==> src/rtl/cdb_pkg.sv <==
// Shared definitions for the common-data-bus arbiter: widths, tag field offsets,
// execution-unit ids, the packet struct and the round-robin pointer advance.
// Ports: none (package).
package cdb_pkg;

  localparam int NREQ   = 3;
  localparam int DATA_W = 32;
  localparam int TAG_W  = 8;
  localparam int PKT_W  = TAG_W + DATA_W;
  localparam int CNT_W  = 16;
  localparam int IDX_W  = 2;

  // Tag field offsets within a full packet
  localparam int TAG_DST_LSB = 38;
  localparam int TAG_ID_LSB  = 32;

  // Requester index of each execution unit
  localparam int UNIT_ADD  = 0;
  localparam int UNIT_MULT = 1;
  localparam int UNIT_LOAD = 2;

  // Packet layout {tag, data}; tag = {dest reg, instruction id}
  typedef struct packed {
    logic [1:0]        dst;
    logic [5:0]        id;
    logic [DATA_W-1:0] data;
  } cdb_pkt_t;

  // Pointer position just after the granted index, wrapping at NREQ
  function automatic logic [IDX_W-1:0] rr_next(input logic [IDX_W-1:0] idx);
    return (idx == IDX_W'(NREQ - 1)) ? '0 : idx + 1'b1;
  endfunction

endpackage

==> src/rtl/cdb_rr_pick.sv <==
// Combinational round-robin picker: first set request at or after ptr, cyclic.
// Ports: req (request vector), ptr (search start) -> grant (one-hot), idx (encoded),
//        any_grant (some request set). No state, no clock.
module cdb_rr_pick #(
  parameter int N  = 3,
  parameter int IW = 2
) (
  input  logic [N-1:0]  req,
  input  logic [IW-1:0] ptr,
  output logic [N-1:0]  grant,
  output logic [IW-1:0] idx,
  output logic          any_grant
);

  int c;

  // Scan from the farthest offset down to ptr itself so the nearest request wins.
  always_comb begin
    grant     = '0;
    idx       = '0;
    any_grant = 1'b0;
    c         = 0;
    for (int k = N - 1; k >= 0; k--) begin
      c = int'(ptr) + k;
      if (c >= N) c = c - N;
      if (req[c]) begin
        grant     = '0;
        grant[c]  = 1'b1;
        idx       = c[IW-1:0];
        any_grant = 1'b1;
      end
    end
  end

endmodule

==> src/rtl/cdb_arbiter.sv <==
// Common-data-bus arbiter: per-unit 1-entry skid buffers, round-robin grant of one
// buffered packet per cycle onto a registered result bus (no combinational bypass).
// Ports: clk, rst (async, active-high), flush (discard pending), req_valid/req_pkt/
//        req_ready (per-unit handshake), cdb_valid/cdb_pkt/cdb_src (result bus),
//        grant_cnt/stall_cnt (perf counters, built only with CDB_PERF_CNT_EN defined;
//        otherwise tied to zero).
module cdb_arbiter
  import cdb_pkg::*;
#(
  parameter int NREQ_P = NREQ,
  parameter int CNT_P  = CNT_W
) (
  input  logic                    clk,
  input  logic                    rst,
  input  logic                    flush,
  input  logic [NREQ_P-1:0]       req_valid,
  input  logic [NREQ_P*PKT_W-1:0] req_pkt,
  output logic [NREQ_P-1:0]       req_ready,
  output logic                    cdb_valid,
  output logic [PKT_W-1:0]        cdb_pkt,
  output logic [IDX_W-1:0]        cdb_src,
  output logic [NREQ_P*CNT_P-1:0] grant_cnt,
  output logic [CNT_P-1:0]        stall_cnt
);

  logic [NREQ_P-1:0] buf_v;
  cdb_pkt_t          buf_pkt [NREQ_P];
  logic [IDX_W-1:0]  rr_ptr;
  cdb_pkt_t          cdb_q;

  logic [NREQ_P-1:0] grant;
  logic [IDX_W-1:0]  grant_idx;
  logic              any_grant;
  logic              do_grant;

  cdb_rr_pick #(.N(NREQ_P), .IW(IDX_W)) u_pick (
    .req       (buf_v),
    .ptr       (rr_ptr),
    .grant     (grant),
    .idx       (grant_idx),
    .any_grant (any_grant)
  );

  // Flush suppresses the grant so the pointer and bus do not advance that edge.
  assign do_grant  = any_grant & ~flush;
  // A buffer being drained this edge can be refilled on the same edge.
  assign req_ready = {NREQ_P{~flush}} & (~buf_v | grant);

  always_ff @(posedge clk or posedge rst) begin
    if (rst) begin
      buf_v <= '0;
      for (int i = 0; i < NREQ_P; i++) buf_pkt[i] <= '0;
    end else begin
      for (int i = 0; i < NREQ_P; i++) begin
        if (flush) begin
          buf_v[i] <= 1'b0;
        end else if (req_valid[i] && req_ready[i]) begin
          buf_v[i]   <= 1'b1;
          buf_pkt[i] <= req_pkt[i*PKT_W +: PKT_W];
        end else if (grant[i]) begin
          buf_v[i] <= 1'b0;
        end
      end
    end
  end

  always_ff @(posedge clk or posedge rst) begin
    if (rst) begin
      cdb_valid <= 1'b0;
      cdb_q     <= '0;
      cdb_src   <= '0;
      rr_ptr    <= '0;
    end else if (do_grant) begin
      cdb_valid <= 1'b1;
      cdb_q     <= buf_pkt[grant_idx];
      cdb_src   <= grant_idx;
      rr_ptr    <= rr_next(grant_idx);
    end else begin
      // Packet and source hold on idle/flush cycles; only valid drops.
      cdb_valid <= 1'b0;
    end
  end

  assign cdb_pkt = cdb_q;

`ifdef CDB_PERF_CNT_EN
  logic [CNT_P-1:0] gcnt_q [NREQ_P];
  logic [CNT_P-1:0] stall_q;
  logic             stall_now;

  assign stall_now = |(req_valid & ~req_ready);

  // Saturating counters; only reset clears them.
  always_ff @(posedge clk or posedge rst) begin
    if (rst) begin
      for (int i = 0; i < NREQ_P; i++) gcnt_q[i] <= '0;
      stall_q <= '0;
    end else begin
      for (int i = 0; i < NREQ_P; i++) begin
        if (do_grant && grant[i] && (gcnt_q[i] != '1)) gcnt_q[i] <= gcnt_q[i] + 1'b1;
      end
      if (stall_now && (stall_q != '1)) stall_q <= stall_q + 1'b1;
    end
  end

  always_comb begin
    grant_cnt = '0;
    for (int i = 0; i < NREQ_P; i++) grant_cnt[i*CNT_P +: CNT_P] = gcnt_q[i];
  end
  assign stall_cnt = stall_q;
`else
  assign grant_cnt = '0;
  assign stall_cnt = '0;
`endif

endmodule

==> config.mk <==
export PLATFORM = ihp-sg13g2
export DESIGN_NAME = cdb_arbiter
export DESIGN_NICKNAME = d
export VERILOG_FILES = /design/src/rtl/cdb_pkg.sv /design/src/rtl/cdb_rr_pick.sv /design/src/rtl/cdb_arbiter.sv
export SDC_FILE = /design/constraint.sdc
export NUM_CORES = 1
export LEC_CHECK = 0
export BUFFER_PORTS_ARGS = -buffer_cell sg13g2_buf_4
export CAP_MARGIN = 20
export CORE_MARGIN = 20
export CORE_UTILIZATION = 49
export CTS_BUF_LIST = sg13g2_buf_8
export DETAILED_ROUTE_END_ITERATION = 10
export PLACE_DENSITY_LB_ADDON = 0.25
export SLEW_MARGIN = 20
export SYNTH_ARGS = -nofsm -noshare
export SYNTH_HDL_FRONTEND = slang
export SYNTH_SLANG_ARGS = --single-unit
==> constraint.sdc <==
create_clock -name clk -period 3.31 [get_ports clk]
set_input_delay 0.4965 -clock clk [delete_from_list [all_inputs] [get_ports clk]]
set_output_delay 0.4965 -clock clk [all_outputs]
set_load 0.03 [all_outputs]
* Word-level counts from Yosys, hierarchy flattened *
Cells that the tools add are included.

operators by class
  add/sub/neg operators = 6
  multiplexer cells = 41
  bitwise operators = 6
  reductions and logical operators = 12
  order comparisons = 10
  eq/ne operators = 1

operators with widths
  operator                                                                       count
  32-bit by 1-bit >= comparator with 1-bit output, second input constant         3
  32-bit by 4-bit less-than comparator with 1-bit output, second input constant  3
  32-bit 2-to-1 mux                                                              3
  40-bit binary-select mux with 2-bit select                                     1
  40-bit 2-to-1 mux                                                              2
  32-bit by 3-bit >= comparator with 1-bit output, second input constant         2
  32-bit by 3-bit subtractor with 32-bit output, second input constant           2
  1-bit 2-to-1 mux                                                               22
  3-bit 2-to-1 mux                                                               3
  3-bit nonzero test                                                             3
  2-bit 2-to-1 mux                                                               4
  1-bit binary-select mux with 2-bit select                                      3
  1-bit demux with 2-bit select                                                  3
  1-bit logical AND                                                              6
  2-bit AND reduction                                                            3
  2-bit by 1-bit adder with 3-bit output, second input constant                  1
  2-bit by 2-bit adder with 3-bit output, second input constant                  1
  3-bit bitwise AND                                                              1
  3-bit >= comparator, second input constant                                     1
  2-bit inverter with 3-bit output                                               1
  3-bit inverter                                                                 1
  3-bit bitwise OR                                                               1
  2-bit by 2-bit subtractor with 3-bit output, second input constant             1
  2-bit by 1-bit adder with 2-bit output, second input constant                  1
  4 further kinds                                                                4

storage, ports and cells
  register bits after elaboration = 168
  output and inout port bits = 110
  word-level logic and storage cells = 94
  input port bits = 126

* Logic depth before layout (Yosys ltp) *
Gate-level depths: netlist of run 1.

  word-level depth = 15
  mapped depth = 9
  gate-level depth less buffers = 5

* By module *
From an unflattened synthesis of run 1, not the netlist that was laid out.

second synthesis, totals
  cells, all modules = 635
  area total of the unflattened synthesis = 14043.8 um2

by module, submodules not included
  module       area each (um2)  cells each  instances
  cdb_arbiter  13931.3          622         1
  cdb_rr_pick  112.5            13          1

* Worst setup path after synthesis of run 1 *
No wires, ideal clock.

  kind = in2reg
  start point = input flush
  end point = register buf_pkt[57] (netlist bit)
  stages = 6
  data required time = 3.188 ns
  setup time = 0.122 ns
  path slack = 1.815 ns
  buffers on the path = 3
  arrival = 1.374 ns
  path through = buf_1 a21oi_1 and2_1 buf_8 buf_8 mux2_1

between the ends
  cells in the longest elaborated chain, start to end = 4

RTL lines
  element                               line               text
  start: declaration                    cdb_arbiter.sv:15  input logic flush,
  1-bit inverter (no source line)       -
  3-bit bitwise AND                     cdb_arbiter.sv:47  assign req_ready = {NREQ_P{~flush}} & (~buf_v | grant);
  named net req_ready[1]                cdb_arbiter.sv:18  output logic [NREQ_P-1:0] req_ready,
  1-bit logical AND                     cdb_arbiter.sv:57  end else if (req_valid[i] && req_ready[i]) begin
  2-bit AND reduction (no source line)  -
  end signal: indexed assignment        cdb_arbiter.sv:59  buf_pkt[i] <= req_pkt[i*PKT_W +: PKT_W];
  end: declaration                      cdb_arbiter.sv:27  cdb_pkt_t buf_pkt [NREQ_P];

The timed path passes the listed nets, and every way through them passes these cells.
A chain may end at the register's enable or synchronous reset.

* Worst setup path after layout of run 1 *
  start point = register buf_v[2]
  end point = register buf_pkt[56] (netlist bit)

between the ends
  cells in the longest elaborated chain, start to end = 10
  elaborated cells between the ends (all ways) = 16

RTL lines
  element                                               line               text
  start: declaration                                    cdb_arbiter.sv:26  logic [NREQ_P-1:0] buf_v;
  start signal: assignment                              cdb_arbiter.sv:51  buf_v <= '0;
  start signal: indexed assignment                      cdb_arbiter.sv:56  buf_v[i] <= 1'b0;
  start signal: indexed assignment                      cdb_arbiter.sv:58  buf_v[i] <= 1'b1;
  1-bit binary-select mux with 2-bit select             cdb_rr_pick.sv:26  if (req[c]) begin
  1-bit 2-to-1 mux (implied by the code) (2 in series)  cdb_rr_pick.sv:26
  3-bit 2-to-1 mux (2 in series)                        cdb_rr_pick.sv:26
  3-bit 2-to-1 mux (*)                                  cdb_rr_pick.sv:26
  3-bit bitwise OR (*)                                  cdb_arbiter.sv:47
  3-bit bitwise AND (*)                                 cdb_arbiter.sv:47
  1-bit logical AND (*)                                 cdb_arbiter.sv:57
  2-bit AND reduction (no source line) (*)              -

Mark *: on every way between the ends. The rest lies on a longest branch, timed or not. The select of a mux whose other input is x is not followed.

==> qor.yml, run 1 <==
setup_violations: 0
slew_viol_final: 0
reg2reg_from: "buf_v[2]$_DFFE_PP0P_"
clock_sinks: 167
yosys.area_share.simple: 0.0633
cts_resized: 0
maxCapViolCount: 0
layout-drive-gt1-share: 0.256
cp_max_fo: 8
wl_per_cell_um: 33.4
synth_compound_area_frac: 0.0811
vdd_ir_drop_max_mv: 4.37
synthDistinctLibCells: 29
clk_latency_ps: 300
cts_setup_buffers: 0
synth_comb_area_leader: "multiplexers"
rsz0062_at_grt: "false"
use_metal4: 0
cpMostUsedCell: "buf_1"
period_needed_ps: 1860
use_metal3: 0.150
clock_skew_ps: 3.98
die_area_sq_mm: 0.0434
cp-start-kind: "flop"
place_ws_ps: 1380
cts_buffers: 49
ant_nets: 0
drt-total-wl_um: 29900
startpoint: "buf_v[2]$_DFFE_PP0P_"
ys_warn_count: 1
dpl-instance-area_sq_mm: 0.0161
via_per_inst: 5.77
path_cells: "buf_1 -> nand3b_1 -> nand3_1 -> a21oi_1 -> and2_1 -> buf_1 -> buf_1 -> mux2_1"
io_pins: 236
synth-xor-area-share: 0
drc: 0
worstPathRequired_ps: 3490
ys_ff_latch: 167
placementRows: 43
clock_tree.root_cell: "buf_8"
via_count: 5171
grt_pass1_vias: 5842
cellPowerDensity_mw_per_mm2: 344
syn-cell-area_sq_mm: 0.0139
synthToLayoutAreaGrowth_pct: 24.4
power_leakage_uw: 0.773
crit_path_top_delay_cell: "and2_1"
syn_avg_cell_area_sq_um: 21.6
portBuffers: 171
drt-pass1-iter-count: 4
syn_inst: 643
hold_buffers: 0
arrival_ps: 2040
cts_buffer_depth: 3
metal2_usage: 0.222
hp-start: "cdb_src[1]$_DFFE_PP0P_"
grt_max_degree: 17
antenna_cells: 0
criticalPathCategory: "flop to flop"
cts.clk_slew.worst_paths_ps: 20
final_cell_mix: "buf_4, dfrbpq_1, mux2_1, buf_1, tielo"
start_util: 0.508
ys_seq_area_frac: 0.590
fp.dieW_um: 208
fin_ws_ps: 1450
tapCellCount: 0
overflow: 0
finalCritPeriodShare: 0.561
hold_path_class: "flop to flop"
fill_cells: 1285
tritoncts: "done"
routabilityCongestion: 0.601
final_util: 0.632
drv_fanout: 1
dieHeight_um: 208
setup-tns-final_ps: 0
grt.busiest_layer: "Metal2"
htreeDepth: 5
drt_iter0_markers: 221
muxShareOfSynthArea: 0.157
final_common_cell: "buf_4"
grt_antenna_before_repair: 0
final_hold_viol_count: 0
endpoint_kind: "flop"
grt_pass1_wl_um: 43700
design.core.area_sq_mm: 0.0273
violations: "fanout limit"
crit_path_max_incr_delay_ps: 260
stdcell_area_sq_mm: 0.0173
outcome: "finished, violations left"
worst_slew_pin_slew_ps: 442
nets: 1017
hpwlAfterDp_um: 24200
grtUsageTotal: 0.0913
max_freq_ghz: 0.538
slew_headroom: 0.824
==> state kept, by name, indices dropped and copies added (netlist names) <==
signal     count
cdb_pkt       40
buf_pkt      120
cdb_valid      1
cdb_src        2
rr_ptr         1
buf_v          3
==> report_power, final <==
group          switching, uW  internal [uW]  total, uW
Sequential               155           3190       3350
Clock                    599           1090       1690
Combinational            456            443        899
Total                   1210           4720       5930
==> worst max-delay path, delay by kind of cell, from the launching register on <==
family / cells / cell delay (ps)
AOI/OAI and AO/OA: 1 / 140
and+or+nand+nor: 3 / 560
muxes: 1 / 220
buffers and inverters: 3 / 620
DFF: 1 / 200
==> synthesized netlist by cell type (all sizes together) <==
| cell | count | share of area |
|---|---|---|
| buf | 108 | 0.091 |
| nand3 | 1 | 0.00065 |
| o21ai | 45 | 0.029 |
| inv | 44 | 0.017 |
| a221oi | 40 | 0.042 |
| a22oi | 3 | 0.0023 |
| nor2 | 46 | 0.024 |
| nand4 | 1 | 0.00078 |
| tielo | 1 | 0.00052 |
| nor3 | 3 | 0.0025 |
| nand2 | 6 | 0.0031 |
| and2 | 3 | 0.0021 |
| nand3b | 1 | 0.00092 |
| or2 | 38 | 0.025 |
| nand2b | 5 | 0.0037 |
| mux2 | 120 | 0.16 |
| nor2b | 1 | 0.00065 |
| a21o | 2 | 0.0018 |
| a21oi | 8 | 0.0056 |
| dfrbpq | 167 | 0.59 |
==> cell families after synthesis <==
logic type,count (synthesis)
and+or+nand+nor,105
other,1
muxes,120
AOI/OAI and AO/OA,98
buffers and inverters,152
DFF,167
==> routing by layer <==
metal	up-vias	wire length [um]
Metal1	2720	-
Metal2	2400	16000
Metal3	51	13800
Metal4	0	188
Metal5	-	0
==> layout make-up <==
class | count | area, sq um | share of cell area
Timing Repair Buffer | 242 | 3000 | 0.174
Sequential cell | 167 | 8180 | 0.474
Inverter | 44 | 243 | 0.0141
Clock buffer | 49 | 1160 | 0.0669
Multi-Input combinational cell | 323 | 4180 | 0.242
Tie cell | 64 | 464 | 0.0269
Clock inverter | 7 | 38.1 | 0.00221
==> metrics by stage <==
stage                     total power (uW)  hold slack (ps)  instances
after floorplan                       3920              277        706
after global placement                4240              286        840
after detailed placement              4270              290        840
after CTS                             5960              293        896
after global routing                  6140              315        896
final                                 5930              294        896
==> worst paths after layout <==
kind	slack, ps	depth (start not counted)	end
max in group asynchronous	1900	6	cdb_pkt[1]$_DFFE_PP0P_
min in group asynchronous	450	2	cdb_pkt[14]$_DFFE_PP0P_
min	290	2	cdb_src[1]$_DFFE_PP0P_
max reg2reg	1450	8	buf_pkt[56]$_DFFE_PP0P_
max	1450	8	buf_pkt[56]$_DFFE_PP0P_
min reg2reg	290	2	cdb_src[1]$_DFFE_PP0P_
No activity file was read; power rests on OpenSTA's default activity.
==> inputs of run 2 (changes only) <==
--- a/config.mk
+++ b/config.mk
@@ -8,7 +8,7 @@
 export BUFFER_PORTS_ARGS = -buffer_cell sg13g2_buf_4
 export CAP_MARGIN = 20
 export CORE_MARGIN = 20
-export CORE_UTILIZATION = 49
+export CORE_UTILIZATION = 54
 export CTS_BUF_LIST = sg13g2_buf_8
 export DETAILED_ROUTE_END_ITERATION = 10
 export PLACE_DENSITY_LB_ADDON = 0.25
==> constraint.sdc (replaced) <==
create_clock -name clk -period 1.8 [get_ports clk]
set_input_delay 0.27 -clock clk [delete_from_list [all_inputs] [get_ports clk]]
set_output_delay 0.27 -clock clk [all_outputs]
set_load 0.03 [all_outputs]
==> run 2 against run 1 <==
Compared with the run above:
- the flow still finishes with violations (fanout limit)
- worst setup slack got worse by 1200 ps
- hold slack got worse by 160 ps
- final area up 0.96%
- clock skew grew 4.8 ps
==> qor.yml, run 2 (synthesized netlist as in run 1, its figures left out) <==
critical-path-top-delay-family: "simple AND/OR/NAND/NOR gates"
antenna_cells: 0
grtUsageTotal: 0.0991
cp_max_fo: 8
cts.clk_slew.worst_paths_ps: 30
power_leakage_uw: 0.620
via_count: 5296
tritoncts: "done"
setup_violations: 0
setup-tns-final_ps: 0
cts_setup_buffers: 0
finalCritPeriodShare: 0.884
clock_sinks: 167
die_area_sq_mm: 0.0401
portBuffers: 171
routabilityCongestion: 0.567
worst_slew_pin_slew_ps: 304
drt_iter0_markers: 277
hold_buffers: 0
path_cells: "nand3b_1 -> nand3_1 -> a21oi_1 -> and2_1 -> buf_2 -> buf_1 -> mux2_1"
place_ws_ps: 225
start_util: 0.560
grt_antenna_before_repair: 0
crit_buf_inv: 2
crit_path_max_incr_delay_ps: 230
clock_tree.root_cell: "buf_8"
via_per_inst: 5.81
final_hold_viol_count: 0
final_common_cell: "buf_4"
ant_nets: 0
tapCellCount: 0
rsz0062_at_grt: "false"
violations: "fanout limit"
criticalPathCategory: "flop to flop"
cellPowerDensity_mw_per_mm2: 627
grt_max_degree: 17
slew_headroom: 0.879
overflow: 0
drt-pass1-iter-count: 4
htreeDepth: 5
arrival_ps: 1770
period_needed_ps: 1590
fp.dieW_um: 200
wl_per_cell_um: 32.7
hold_path_class: "input pin to flop"
hpwlAfterDp_um: 24100
placementRows: 41
layout-drive-gt1-share: 0.263
cts_resized: 0
maxCapViolCount: 0
dieHeight_um: 200
outcome: "finished, violations left"
endpoint_kind: "flop"
synthToLayoutAreaGrowth_pct: 25.6
max_freq_ghz: 0.629
drc: 0
grt_pass1_wl_um: 44200
clock_skew_ps: 8.82
cts_buffer_depth: 3
largest_reg_flops: 120
design.core.area_sq_mm: 0.0248
cts_buffers: 49
worst_hold_slack_ps: 133
fill_cells: 1016
drv_fanout: 1
slew_viol_final: 0
crit_path_top_delay_cell: "dfrbpq_1"
final_cell_mix: "buf_4, dfrbpq_1, mux2_1, buf_1, tielo"
drt-total-wl_um: 29900
io_pins: 236
nets: 1033
worstPathRequired_ps: 1980
largest_register: "buf_pkt"
clk_latency_ps: 310
vdd_ir_drop_max_mv: 7.99
grt_pass1_vias: 5869
fin_ws_ps: 209
cp-start-kind: "flop"
-- run 2: cell types whose count changed in the layout (fill, tap and decap cells not counted), sizes merged --
cell,previous run,this run
buf,291,307
-- run 2: final cells by class --
class,count,area [sq um],share of cell area
Timing Repair Buffer,258,3160,0.182
Clock buffer,49,1160,0.0663
Clock inverter,7,38.1,0.00219
Sequential cell,167,8180,0.469
Tie cell,64,464,0.0266
Multi-Input combinational cell,323,4180,0.240
Inverter,44,247,0.0142
-- run 2: final timing paths --
path	endpoint	startpoint	cells past startpoint	slack, ps
max in group asynchronous	buf_pkt[112]$_DFFE_PP0P_	rst	5	1040
min in group asynchronous	buf_pkt[23]$_DFFE_PP0P_	rst	3	320
worst min-delay path	buf_v[2]$_DFFE_PP0P_	req_valid[2]	3	130
worst max register to register	buf_pkt[68]$_DFFE_PP0P_	rr_ptr[0]$_DFFE_PP0P_	7	210
worst max-delay path	buf_pkt[68]$_DFFE_PP0P_	rr_ptr[0]$_DFFE_PP0P_	7	210
worst min register to register	cdb_pkt[35]$_DFFE_PP0P_	buf_pkt[115]$_DFFE_PP0P_	2	300
-- run 2: worst min-delay path, cell delays in order --
cell and delay [ps]:
buf_4 60, a21oi_1 40, nor2_1 30
-- run 2: per-stage QoR --
stage          cell area, sq um  cells   util  power (uW)
2_1_floorplan             14300    706      -        7190
3_3_place_gp              16200    856  0.655        7800
3_5_place_dp              16200    856  0.655        7860
4_1_cts                   17400    912  0.704       11000
5_1_grt                   17400    912  0.704       11300
6_report                  17400    912  0.704       10900
-- run 2: report_power, final --
part	total [uW]	internal [uW]	switching (uW)
clock network	3090	2000	1090
registers	6160	5870	290
logic	1670	830	844
-- run 2: routing by layer --
| layer | vias to the layer above | part of all wire | wire length [um] | track usage |
|---|---|---|---|---|
| Metal1 | 2760 | - | - | - |
| Metal2 | 2472 | 0.55 | 16300 | 0.250 |
| Metal3 | 64 | 0.44 | 13200 | 0.157 |
| Metal4 | 0 | 0.012 | 362 | 0 |
| Metal5 | - | 0 | 0 | 0 |
==> inputs of run 3 (changes only) <==
--- a/config.mk
+++ b/config.mk
@@ -7,7 +7,7 @@
 export LEC_CHECK = 0
 export BUFFER_PORTS_ARGS = -buffer_cell sg13g2_buf_4
 export CAP_MARGIN = 20
-export CORE_MARGIN = 20
+export CORE_MARGIN = 24
 export CORE_UTILIZATION = 54
 export CTS_BUF_LIST = sg13g2_buf_8
 export DETAILED_ROUTE_END_ITERATION = 10
==> run 3 against run 2 <==
Compared with the run above:
- critical path depth did not move
- final area barely moved
- hold slack improved by 3.0 ps
- critical path type unchanged
- highest routed layer unchanged
- the run still ends with fanout limit unresolved
- sequential power barely moved
- routed wire length rose by 3.4%
- sequential share of layout area barely moved
- via count barely moved
- count of clock-buffer cells in the layout did not move
- first-iteration DRC count rose by 17%
- non-clock buffer count rose by 1
- die area rose by 8.1%
==> qor.yml, run 3 (synthesized netlist as in run 1, its figures left out) <==
final_hold_viol_count: 0
drv_fanout: 1
dieHeight_um: 208
clk_latency_ps: 300
layout-drive-gt1-share: 0.262
finalPower_uw: 10900
use_metal3: 0.150
outcome: "finished, violations left"
cts_resized: 0
io_pins: 236
drt-total-wl_um: 30900
finalCritPeriodShare: 0.871
reg2reg_from: "cdb_src[0]$_DFFE_PP0P_"
cp-start-kind: "flop"
vdd_ir_drop_max_mv: 6.51
largest_reg_flops: 120
worst_hold_slack_ps: 136
placementRows: 41
fin_ws_ps: 233
largest_register: "buf_pkt"
via_count: 5294
antenna_cells: 0
clock_sinks: 167
cts_setup_buffers: 0
arrival_ps: 1750
grt.busiest_layer: "Metal2"
drc: 0
fill_cells: 1063
power_leakage_uw: 0.608
worstPathRequired_ps: 1990
hpwlAfterDp_um: 25400
final_common_cell: "buf_4"
overflow: 0
cellPowerDensity_mw_per_mm2: 626
via_per_inst: 5.80
multi_input_area_sq_mm: 0.00418
drt_iter0_markers: 323
fin_cells: 913
final_cell_mix: "buf_4, dfrbpq_1, mux2_1, buf_1, tielo"
die_area_sq_mm: 0.0434
start_util: 0.560
dp.cells: 857
hp-start: "flush"
cts_buffers: 49
grt_pass1_wl_um: 45200
grt_pass1_vias: 5769
synthToLayoutAreaGrowth_pct: 25.7
grtUsageTotal: 0.0945
slew_viol_final: 0
routabilityCongestion: 0.615
tritoncts: "done"
endpoint_kind: "flop"
grt_antenna_before_repair: 0
wl_per_cell_um: 33.8
setup-tns-final_ps: 0
slew_headroom: 0.846
cp_max_fo: 8
fp.dieW_um: 208
clock_skew_ps: 6.96
seq_area_sq_mm: 0.00818
clock_tree.root_cell: "buf_8"
max_freq_ghz: 0.638
ant_nets: 0
grt_max_degree: 17
design.core.area_sq_mm: 0.0248
cts_buffer_depth: 3
use_metal4: 0.00236
hold_path_class: "input pin to flop"
portBuffers: 171
htreeDepth: 5
nets: 1034
place_ws_ps: 230
drt-pass1-iter-count: 5
worst_slew_pin_slew_ps: 385
metal2_usage: 0.235
cts.clk_slew.worst_paths_ps: 30
criticalPathCategory: "flop to flop"
startpoint: "cdb_src[0]$_DFFE_PP0P_"
rsz0062_at_grt: "false"
setup_violations: 0
hold_buffers: 0
period_needed_ps: 1570
maxCapViolCount: 0
tapCellCount: 0
violations: "fanout limit"
==> run 3: cell types whose count changed in the layout (fill, tap and decap cells not counted), sizes merged <==
cell | before | now
buf | 307 | 308
==> run 3: stage by stage <==
step / instance area (sq um) / utilization
after floorplan: 14300 / -
after global placement: 16300 / 0.656
after detailed placement: 16300 / 0.656
after CTS: 17400 / 0.704
after global routing: 17400 / 0.704
final: 17400 / 0.704
==> run 3: critical path, stage by stage (launching register included) <==
cell and delay [ps]:
dfrbpq_1 260, nand3b_1 270, o21ai_1 190, a21oi_2 110
and2_2 150, buf_1 150, buf_1 160, mux2_1 160
==> run 3: power by group <==
part	internal, uW	switching [uW]
clock	2000	1070
combinational	831	848
sequential	5870	294
total	8700	2210
==> run 3: routing by layer <==
metal | vias to the layer above | wire, um
Metal1 | 2752 | -
Metal2 | 2440 | 16300
Metal3 | 102 | 13800
Metal4 | 0 | 792
Metal5 | - | 0
==> run 3: final cells by class <==
class | instances | area share
tie | 64 | 0.0266
multi-input combinational | 323 | 0.240
sequential | 167 | 0.469
clock buffer | 49 | 0.0663
clock inverter | 7 | 0.00218
timing repair buffer | 259 | 0.182
inverter | 44 | 0.0141
==> run 3: final timing paths <==
| check | endpoint | slack, ps | cells after the start |
|---|---|---|---|
| setup / recovery | buf_pkt[83]$_DFFE_PP0P_ | 230 | 7 |
| hold / removal | buf_v[1]$_DFFE_PP0P_ | 140 | 2 |
| setup reg to reg | buf_pkt[83]$_DFFE_PP0P_ | 230 | 7 |
| hold reg to reg | cdb_pkt[39]$_DFFE_PP0P_ | 290 | 2 |
| max in group asynchronous | buf_pkt[26]$_DFFE_PP0P_ | 1100 | 4 |
| min in group asynchronous | buf_pkt[92]$_DFFE_PP0P_ | 320 | 3 |
